File: src/rtl/conway_mode_controller_pkg.sv
// conway_mode_controller_pkg: command/state encodings and counter sizing shared by the mode controller
package conway_mode_controller_pkg;

    typedef enum logic [1:0] {CMD_NOP, CMD_LOAD, CMD_RUN, CMD_OUTPUT} cmd_e;

    typedef enum logic [1:0] {ST_IDLE, ST_LOAD, ST_RUN, ST_OUTPUT} state_e;

    function automatic int cnt_width(input int data_size, input int gen_width);
        return ($clog2(data_size + 1) > gen_width) ? $clog2(data_size + 1) : gen_width;
    endfunction

endpackage

File: src/rtl/conway_mode_controller.sv
// conway_mode_controller: sequences load/run/output modes of the system memory from host commands
module conway_mode_controller
    import conway_mode_controller_pkg::*;
#(
    parameter int DATA_SIZE = 25,
    parameter int GEN_WIDTH = 8
) (
    input  logic                 clk,
    input  logic                 rst_n,
    input  logic [1:0]           cmd,
    input  logic                 cmd_valid,
    output logic                 cmd_ready,
    input  logic [GEN_WIDTH-1:0] generations,
    input  logic                 abort,
    input  logic                 load_data,
    input  logic                 load_valid,
    output logic                 load_ready,
    output logic                 out_data,
    output logic                 out_valid,
    input  logic                 out_ready,
    output logic                 load_mode,
    output logic                 run_mode,
    output logic                 output_mode,
    output logic                 serial_in,
    input  logic                 serial_out,
    output logic                 done,
    output logic                 busy
);

    localparam int CW = cnt_width(DATA_SIZE, GEN_WIDTH);

    state_e        state;
    logic [CW-1:0] cnt;

    // Handshakes and memory modes decode straight from state so the memory sees them in the same cycle;
    // abort kills every mode immediately since the FSM leaves on the coming edge anyway.
    assign cmd_ready   = state == ST_IDLE;
    assign busy        = state != ST_IDLE;
    assign load_ready  = state == ST_LOAD && !abort;
    assign load_mode   = load_ready && load_valid;
    assign serial_in   = state == ST_LOAD && load_data;
    assign run_mode    = state == ST_RUN && !abort;
    assign output_mode = state == ST_OUTPUT && !abort && cnt != '0 && (!out_valid || out_ready);
    assign out_data    = out_valid && serial_out;

    // Command FSM with the shared down-counter; the memory only shifts on output_mode, so a held
    // out_valid keeps serial_out stable until the host takes it.
    always_ff @(posedge clk or negedge rst_n) begin
        if (!rst_n) begin
            state     <= ST_IDLE;
            cnt       <= '0;
            out_valid <= 1'b0;
            done      <= 1'b0;
        end else if (abort && state != ST_IDLE) begin
            state     <= ST_IDLE;
            cnt       <= '0;
            out_valid <= 1'b0;
            done      <= 1'b0;
        end else begin
            done <= 1'b0;
            case (state)
                ST_IDLE: begin
                    if (cmd_valid) begin
                        case (cmd_e'(cmd))
                            CMD_LOAD: begin
                                state <= ST_LOAD;
                                cnt   <= CW'(DATA_SIZE);
                            end
                            CMD_OUTPUT: begin
                                state <= ST_OUTPUT;
                                cnt   <= CW'(DATA_SIZE);
                            end
                            CMD_RUN: begin
                                if (generations != '0) begin
                                    state <= ST_RUN;
                                    cnt   <= CW'(generations);
                                end else begin
                                    done <= 1'b1;
                                end
                            end
                            default: ;
                        endcase
                    end
                end
                ST_LOAD: begin
                    if (load_valid) begin
                        cnt <= cnt - CW'(1);
                        if (cnt == CW'(1)) begin
                            state <= ST_IDLE;
                            done  <= 1'b1;
                        end
                    end
                end
                ST_RUN: begin
                    cnt <= cnt - CW'(1);
                    if (cnt == CW'(1)) begin
                        state <= ST_IDLE;
                        done  <= 1'b1;
                    end
                end
                ST_OUTPUT: begin
                    if (output_mode) begin
                        cnt       <= cnt - CW'(1);
                        out_valid <= 1'b1;
                    end else if (cnt == '0 && out_valid && out_ready) begin
                        state     <= ST_IDLE;
                        out_valid <= 1'b0;
                        done      <= 1'b1;
                    end else if (out_ready) begin
                        out_valid <= 1'b0;
                    end
                end
                default: state <= ST_IDLE;
            endcase
        end
    end

endmodule

File: config.mk
export PLATFORM = asap7
export DESIGN_NAME = conway_mode_controller
export DESIGN_NICKNAME = d
export VERILOG_FILES = /design/src/rtl/conway_mode_controller_pkg.sv /design/src/rtl/conway_mode_controller.sv
export SDC_FILE = /design/constraint.sdc
export NUM_CORES = 1
export LEC_CHECK = 0
export ABC_AREA = 1
export BUFFER_PORTS_ARGS = -buffer_cell BUFx2_ASAP7_75t_R
export CAP_MARGIN = 0
export CORE_MARGIN = 1
export CORE_UTILIZATION = 57
export CORNER = TC
export CTS_BUF_LIST = BUFx8_ASAP7_75t_R
export CTS_CLUSTER_SIZE = 28
export DETAILED_ROUTE_END_ITERATION = 12
export PLACE_DENSITY = 0.84
export SLEW_MARGIN = 40
export SYNTH_ARGS = -nofsm -noshare
export SYNTH_HDL_FRONTEND = slang
export SYNTH_SLANG_ARGS = --single-unit
File: constraint.sdc
# times in ps, capacitances in fF
create_clock -name clk -period 380 [get_ports clk]
set_clock_uncertainty 10 [all_clocks]
set_input_delay 76 -clock clk [delete_from_list [all_inputs] [get_ports clk]]
set_output_delay 76 -clock clk [all_outputs]
set_load 5 [all_outputs]
After elaboration in Yosys (flattened, before gate mapping)
Cells that the tools add are included.
{"block": "word_totals", "ff_bits": 12, "inputBits": 18, "out_inout_bits": 10}
{"block": "op_classes", "add_sub_neg": 1, "eq_ne": 15, "n_mux": 30, "n_reduce_logical": 25}
{"cell": "two-way mux 8 bit", "n": 5}
{"cell": "one-hot mux 8 bit (4 select lines)", "n": 1}
{"cell": "one-hot mux 8 bit (2 select lines)", "n": 1}
{"cell": "nonzero test 8 bit", "n": 2}
{"cell": "two-way mux 2 bit", "n": 7}
{"cell": "two-way mux 1 bit", "n": 13}
{"cell": "!= test 3 x 2 -> 1 bit, second input constant", "n": 4}
{"cell": "logical AND 1 bit", "n": 11}
{"cell": "== test 2 bit, second input constant", "n": 4}
{"cell": "== test 8 x 1 -> 1 bit, second input constant", "n": 1}
{"cell": "zero test 8 bit", "n": 1}
{"cell": "one-hot mux 2 bit (4 select lines)", "n": 1}
{"cell": "subtractor 8 x 1 -> 8 bit, second input constant", "n": 1}
{"cell": "one-hot mux 2 bit (3 select lines)", "n": 1}
{"cell": "AND reduction 6 bit", "n": 1}
{"cell": "!= test 5 x 1 -> 1 bit, second input constant", "n": 1}
{"cell": "AND reduction 5 bit", "n": 1}
{"cell": "== test 2 x 1 -> 1 bit, second input constant", "n": 2}
{"cell": "!= test 4 x 2 -> 1 bit, second input constant", "n": 1}
{"cell": "!= test 4 bit, second input constant", "n": 1}
{"cell": "one-hot mux 1 bit (4 select lines)", "n": 1}
{"cell": "nonzero test 2 bit", "n": 2}
{"cell": "nonzero test 4 bit", "n": 1}
{"cell": "!= test 3 x 1 -> 1 bit, second input constant", "n": 1}
{"cell": "5 further kinds", "n": 6}

Depth between registers and ports, before layout
Gate-level depths: netlist of run 1.
{"block": "logic_depth", "word_depth": 7, "ltp_mapped": 9, "mapped_depth_nobuf": 9}

Worst setup path after synthesis of run 1
No wires, ideal clock.
{"block": "synth_path", "path_kind": "register to register", "from": "register cnt[0]", "to": "register cnt[3]", "setup_time_ps": 24.6, "arrival_time_ps": 262.1, "setup_slack_ps": 83.3, "stages_incl_launch_ff": 8, "synth_period_minus_slack_ps": 296.7, "path_cell_list": "DFFASRHQNx1 -> NAND2x2 -> NOR2x2 -> NAND2x2 -> AOI21x1 -> OR3x1 -> BUFx6f -> OAI21x1"}
{"block": "synth_between", "elab_chain_cells": 5, "elab_cells_between_ends": 10}
{"element": "from (decl)", "line_no": "conway_mode_controller.sv:33", "source": "logic [CW-1:0] cnt;"}
{"element": "from (signal assigned)", "line_no": "conway_mode_controller.sv:67", "source": "cnt <= CW'(DATA_SIZE);"}
{"element": "from (signal assigned)", "line_no": "conway_mode_controller.sv:71", "source": "cnt <= CW'(DATA_SIZE);"}
{"element": "from (signal assigned)", "line_no": "conway_mode_controller.sv:76", "source": "cnt <= CW'(generations);"}
{"element": "branches (longest 5 deep; another with subtractor 8 x 1 -> 8 bit)"}
Several ways; the timed one is not identified. The select of a mux whose other input is x is not followed.
A chain may end at the register's enable or synchronous reset.

Worst setup path after layout of run 1
{"block": "layout_path", "from": "register state[0]", "to": "output port cmd_ready"}
{"block": "layout_between", "elab_chain_cells": 1}
{"element": "from (decl)", "line_no": "conway_mode_controller.sv:32", "source": "state_e state;"}
{"element": "from (signal assigned)", "line_no": "conway_mode_controller.sv:50", "source": "state <= ST_IDLE;"}
{"element": "from (signal assigned)", "line_no": "conway_mode_controller.sv:55", "source": "state <= ST_IDLE;"}
{"element": "from (signal assigned)", "line_no": "conway_mode_controller.sv:66", "source": "state <= ST_LOAD;"}
{"element": "zero test 2 bit", "line_no": "conway_mode_controller.sv:37", "source": "assign cmd_ready = state == ST_IDLE;"}
{"element": "to (decl)", "line_no": "conway_mode_controller.sv:12", "source": "output logic cmd_ready,"}
No other way between the ends.

==> results_dict.tcl, run 1 <==
set metrics [dict create \
    antenna_left 0 \
    worst-path-max-fanout 10 \
    clk_pin_slew_worst_paths_ps 13 \
    grt_pass1_wl_um 617 \
    drcViolationCount 0 \
    yosysTopAreaCellShare_pct 25.0 \
    reg2reg_depth 6 \
    dr.pass1.iters 2 \
    synth_top_area_cell "DFFASRHQNx1" \
    port_buffers 27 \
    worst_path_max_delay_cell "DFFASRHQNx1" \
    ctsRootBufferMaster "BUFx8" \
    slew_headroom_pct 70.9 \
    maxCapViolCount 0 \
    grt_setup_unrepaired "false" \
    cts_tree "done" \
    fin_nets 214 \
    r2r_start "state[0]$_DFFE_PN0P_" \
    core-area_um2 30.3 \
    grt_max_degree 13 \
    rows 20 \
    ff2ff_setup_slack_ps 51 \
    pwr-share-clk_pct 12.7 \
    synthXorXnorAreaFrac_pct 0.880 \
    ctsHoldBuffers 0 \
    top_layer "M5" \
    ys_types 25 \
    totalWireLength_um 363 \
    grt_util_all_layers_pct 8.12 \
    syn_to_final_growth_pct 22.2 \
    setup-violations-final 0 \
    grt_pass1_vias 1376 \
    ys_warn_count 1 \
    p_int_uw 185 \
    cts_setup_buffers 0 \
    via_per_inst 5.94 \
    synth_simple_gate_area_share_pct 35.8 \
    worstReg2RegEnd "cnt[4]$_DFFE_PN0P_" \
    crit_chain "NAND2x2 -> INVx2 -> BUFx3 -> BUFx2" \
    ys_ff_latch 12 \
    clock_tree.buffer_depth 2 \
    final_max_slew_viol_count 0 \
    synth_compound_area_share_pct 28.2 \
    drt_iter0_markers 10 \
    drive_gt1_share_pct 28.7 \
    fmax_mhz 2810 \
    ir_worst_vdd_uv 9300 \
    cp.required_ps 294 \
    setup.worst_path.start_class "flop" \
    cts_resized 0 \
    fin_setup_tns_ps 0 \
    power_density_mw_per_mm2 17500 \
    crit_family "flip-flops" \
    comb_power_share_pct 67.4 \
    setup.worst_path.end_class "output pin" \
    gr-total-overflow 0 \
    die_w_um 7.65 \
    htree_levels 1 \
    cp_num_buf_inv 3 \
    finalCriticalPeriod_ps 356 \
    power.net_switching_uw 205 \
    hold_viol_final 0 \
    worstHoldPathType "input port to async pin" \
    synthCells 155 \
    outcome "finished clean" \
    clock_latency_ps 43 \
    initial_core_util_pct 60.1 \
    synth_comb_area_leader "simple AND/OR/NAND/NOR gates" \
    netlist_area_um2 18.2 \
    yosysSeqAreaShare_pct 25.0 \
    m2_length_um 130 \
    wl_per_cell_um 1.54 \
    cp.arrival_ps 270 \
    synthAdderAreaFrac_pct 0 \
    gp_congestion 0.502 \
    insertedDiodeCount 0 \
    route.m4.wl_um 33 \
    layout_setup_ws_ps 24.0 \
    finalCritPeriodShare_pct 93.7 \
    via_count 1395 \
    hpwl_um 305 \
    wl_m3_um 178 \
    cts_inserted_buffers 3 \
    tightest_slew_ps 93.2 \
    cts_sinks 12 \
    synthTopCellsByArea "DFFASRHQNx1 25%, OAI21x1 15%, NOR2x1 9.6%" \
    synthesis.area_per_instance_um2 0.118 \
    switching_share_pct 52.5 \
    pin_count 28 \
    dp_slack_ps 52.7 \
    p_leak_nw 15.4 \
    p_seq_share_pct 19.9 \
    cpPeakStageDelay_ps 93 \
    dieArea_um2 58.6 \
    fillers 167 \
    totalPowerFinal_uw 390 \
    dieHeight_um 7.65 \
    path_class "flop to output pin" \
]
## cells in the mapped netlist
cell type and instances:
NOR2x1 20, INVx4 1, AOI21x1 9, INVx2 2, OAI21x1 23, XOR2x2 1, AO21x1 9, AND3x1 4
DFFASRHQNx1 12, OA21x2 3, BUFx3 1, AND2x2 3, TIEHIx1 1, NAND3x1 3, BUFx2 1, INVx3 2
OR3x1 3, BUFx6f 2, AO221x1 1, AOI211x1 1, NOR2x2 4, INVx1 23, NOR3x1 2, NAND2x2 7
NAND2x1 17
## metal layers
metal / vias up / track usage [%]
M5: 0 / 3.68
M7: - / 0
M2: 742 / 18.6
M3: 78 / 15.9
M1: 560 / -
M6: 0 / 0
M4: 15 / 1.63
## power by group through the flow
stage / logic [mW] / registers (mW) / clock network (mW)
finish: 0.263 / 0.0777 / 0.0497
global route: 0.274 / 0.0789 / 0.0514
CTS: 0.263 / 0.0777 / 0.0497
detailed placement: 0.262 / 0.0784 / 0
global placement: 0.259 / 0.0771 / 0
floorplan: 0.240 / 0.0722 / 0
## state kept, by name, summed over array words and instances, names as in the netlist
name and cells:
cnt 8, done 1, out_valid 1, state 2
## metrics by stage
stage / cells / utilization, % / area, um^2 / hold slack [ps]
after global placement: 231 / 71.1 / 21.6 / 64.3
after global routing: 235 / 73.4 / 22.3 / 27.8
after detailed placement: 231 / 71.1 / 21.6 / 66.0
final: 235 / 73.4 / 22.3 / 25.1
after CTS: 235 / 73.4 / 22.3 / 25.9
after floorplan: 166 / - / 18.7 / 44.8
## placed cells by master (no fill, tap or decap), drive strengths merged
cell       Yosys  routed
NAND3          3       3
XOR2           1       1
AND2           3       3
AO221          1       1
TIEHI          1      12
AOI21          9       9
AO21           9       9
NAND2         24      24
AOI211         1       1
NOR2          24      24
INV           28      28
OR3            3       3
BUF            4      33
AND3           4       4
DFFASRHQN     12      12
OAI21         23      23
NOR3           2       2
OA21           3       3
## cell type report
type                       instances  area, um^2  area share, %
clock buffer                       4       0.700           3.14
inverter                          28        1.36           6.09
multi-input combinational        110        11.8           53.1
sequential                        12        4.55           20.4
tap                               40        1.17           5.24
tie                               12       0.525           2.36
timing repair buffer              29        2.14           9.63
## logic make-up (layout without fill, tap and decap cells)
logic type	after synthesis	in the layout
AO/OA/AOI/OAI	46	46
XOR/XNOR	1	1
buffers and inverters	32	61
flip-flops	12	12
other	1	12
AND/OR/NAND/NOR	63	63
## worst max-delay path by stage
stage	startpoint	end	slack, ps	cells past startpoint
after CTS	state[0]$_DFFE_PN0P_	cmd_ready	28	4
final	state[0]$_DFFE_PN0P_	cmd_ready	24	4
after global placement	state[0]$_DFFE_PN0P_	cnt[7]$_DFFE_PN0P_	64	6
after detailed placement	state[0]$_DFFE_PN0P_	cnt[4]$_DFFE_PN0P_	53	6
after floorplan	cnt[0]$_DFFE_PN0P_	cnt[3]$_DFFE_PN0P_	83	7
after global routing	state[0]$_DFFE_PN0P_	cmd_ready	19	4
Note: power is estimated with default switching activity, not from simulation.
==> run 2: changes to the inputs <==
- CAP_MARGIN: 0 -> 20
- RECOVER_POWER: default -> 50
==> results_dict.tcl, run 2 (synthesis gave the netlist of run 1 again) <==
set metrics [dict create \
    totalWireLength_um 364 \
    hold_viol_final 0 \
    insertedDiodeCount 0 \
    drcViolationCount 0 \
    drt_iter0_markers 10 \
    p_leak_nw 15.4 \
    p_int_uw 185 \
    setup.worst_path.start_class "flop" \
    totalPowerFinal_uw 388 \
    worst-path-max-fanout 7 \
    grt_util_all_layers_pct 8.12 \
    hpwl_um 305 \
    finalCritPeriodShare_pct 94.3 \
    clk_pin_slew_worst_paths_ps 13 \
    fin_nets 214 \
    reg2reg_depth 6 \
    rows 20 \
    largest_reg_flops 8 \
    fmax_mhz 2790 \
    switching_share_pct 52.4 \
    grt_pass1_vias 1376 \
    r2r_start "state[0]$_DFFE_PN0P_" \
    maxCapViolCount 0 \
    largest_register "cnt" \
    tightest_slew_ps 93.2 \
    largestRegisters "cnt x8, state x2" \
    cp.arrival_ps 272 \
    dieHeight_um 7.65 \
    port_buffers 27 \
    ctsRootBufferMaster "BUFx8" \
    cts_sinks 12 \
    final_cell_mix "27 x BUFx2, 23 x INVx1, 23 x OAI21x1" \
    setup.worst_path.end_class "output pin" \
    grt_pass1_wl_um 617 \
    ff2ff_setup_slack_ps 51 \
    clock_tree.buffer_depth 2 \
    path_class "flop to output pin" \
    multi_input_area_um2 11.8 \
    antenna_left 0 \
    ir_worst_vdd_uv 9210 \
    power.net_switching_uw 204 \
    power_density_mw_per_mm2 17500 \
    outcome "finished clean" \
    cts_tree "done" \
    final_max_slew_viol_count 0 \
    via_per_inst 5.95 \
    syn_to_final_growth_pct 21.8 \
    htree_levels 1 \
    crit_start "cnt[0]$_DFFE_PN0P_" \
    cts_setup_buffers 0 \
    comb_power_share_pct 67.5 \
    grt_max_degree 13 \
    critical_path.endpoint "output_mode" \
    gp_congestion 0.502 \
    cp.required_ps 294 \
    finalCriticalPeriod_ps 358 \
    via_count 1399 \
    fillers 168 \
    grt_setup_unrepaired "false" \
    p_seq_share_pct 19.7 \
    ctsHoldBuffers 0 \
    dr.pass1.iters 2 \
    pin_count 28 \
    core-area_um2 30.3 \
    cts_inserted_buffers 3 \
    die_w_um 7.65 \
    initial_core_util_pct 60.1 \
    worstReg2RegEnd "cnt[4]$_DFFE_PN0P_" \
    cts_resized 0 \
    setup-violations-final 0 \
    slew_headroom_pct 70.9 \
    pwr-share-clk_pct 12.8 \
    clock_latency_ps 43 \
    worstHoldPathType "input port to async pin" \
    layout_commonest_cell "BUFx2" \
    wl_per_cell_um 1.55 \
    gr-total-overflow 0 \
    fin_setup_tns_ps 0 \
    drive_gt1_share_pct 28.2 \
    dieArea_um2 58.6 \
    seqCellArea_um2 4.55 \
]
==> run 2: metal layers <==
metal / vias to the layer above / routed length, um / track usage, %
M2: 746 / 131 / 18.6
M3: 78 / 179 / 15.9
M6: 0 / 0 / 0
M5: 0 / 20 / 3.68
M4: 15 / 33 / 1.63
M7: - / 0 / 0
M1: 560 / - / -
==> run 2: power groups by stage <==
stage / clock network, mW / registers, mW / logic (mW)
after global routing: 0.0514 / 0.0778 / 0.273
final: 0.0497 / 0.0766 / 0.262
after global placement: 0 / 0.0771 / 0.259
after detailed placement: 0 / 0.0784 / 0.262
after CTS: 0.0497 / 0.0777 / 0.263
after floorplan: 0 / 0.0722 / 0.240
==> run 2: through the flow <==
step | utilization, % | worst slack (ps) | area [um^2] | hold WS (ps) | cells
floorplan | - | 83.3 | 18.7 | 44.8 | 166
global placement | 71.1 | 63.9 | 21.6 | 64.3 | 231
detailed placement | 71.1 | 52.7 | 21.6 | 66.0 | 231
CTS | 73.4 | 28.3 | 22.3 | 25.9 | 235
global route | 73.2 | 10.6 | 22.2 | 27.8 | 235
finish | 73.2 | 21.8 | 22.2 | 25.1 | 235
==> run 2: cell type report <==
type                            count  share of cell area [%]
Clock buffer                        4                    3.15
Tie cell                           12                    2.36
Timing Repair Buffer               29                    9.65
Inverter                           28                    6.11
Sequential cell                    12                    20.5
Tap cell                           40                    5.25
Multi-Input combinational cell    110                    53.0
==> run 2: worst min path at each step <==
stage	from	endpoint
finish	rst_n	state[0]$_DFFE_PN0P_
global route	rst_n	state[0]$_DFFE_PN0P_
CTS	rst_n	state[0]$_DFFE_PN0P_
detailed placement	cnt[5]$_DFFE_PN0P_	cnt[5]$_DFFE_PN0P_
global placement	cnt[5]$_DFFE_PN0P_	cnt[5]$_DFFE_PN0P_
floorplan	rst_n	cnt[0]$_DFFE_PN0P_
==> run 2: worst max-delay path: stages (launching register included) <==
cell and delay, ps:
DFFASRHQNx1 72, NAND2x1 36, NOR2x2 32, NAND2x2 27, AND3x1 31, BUFx2 29
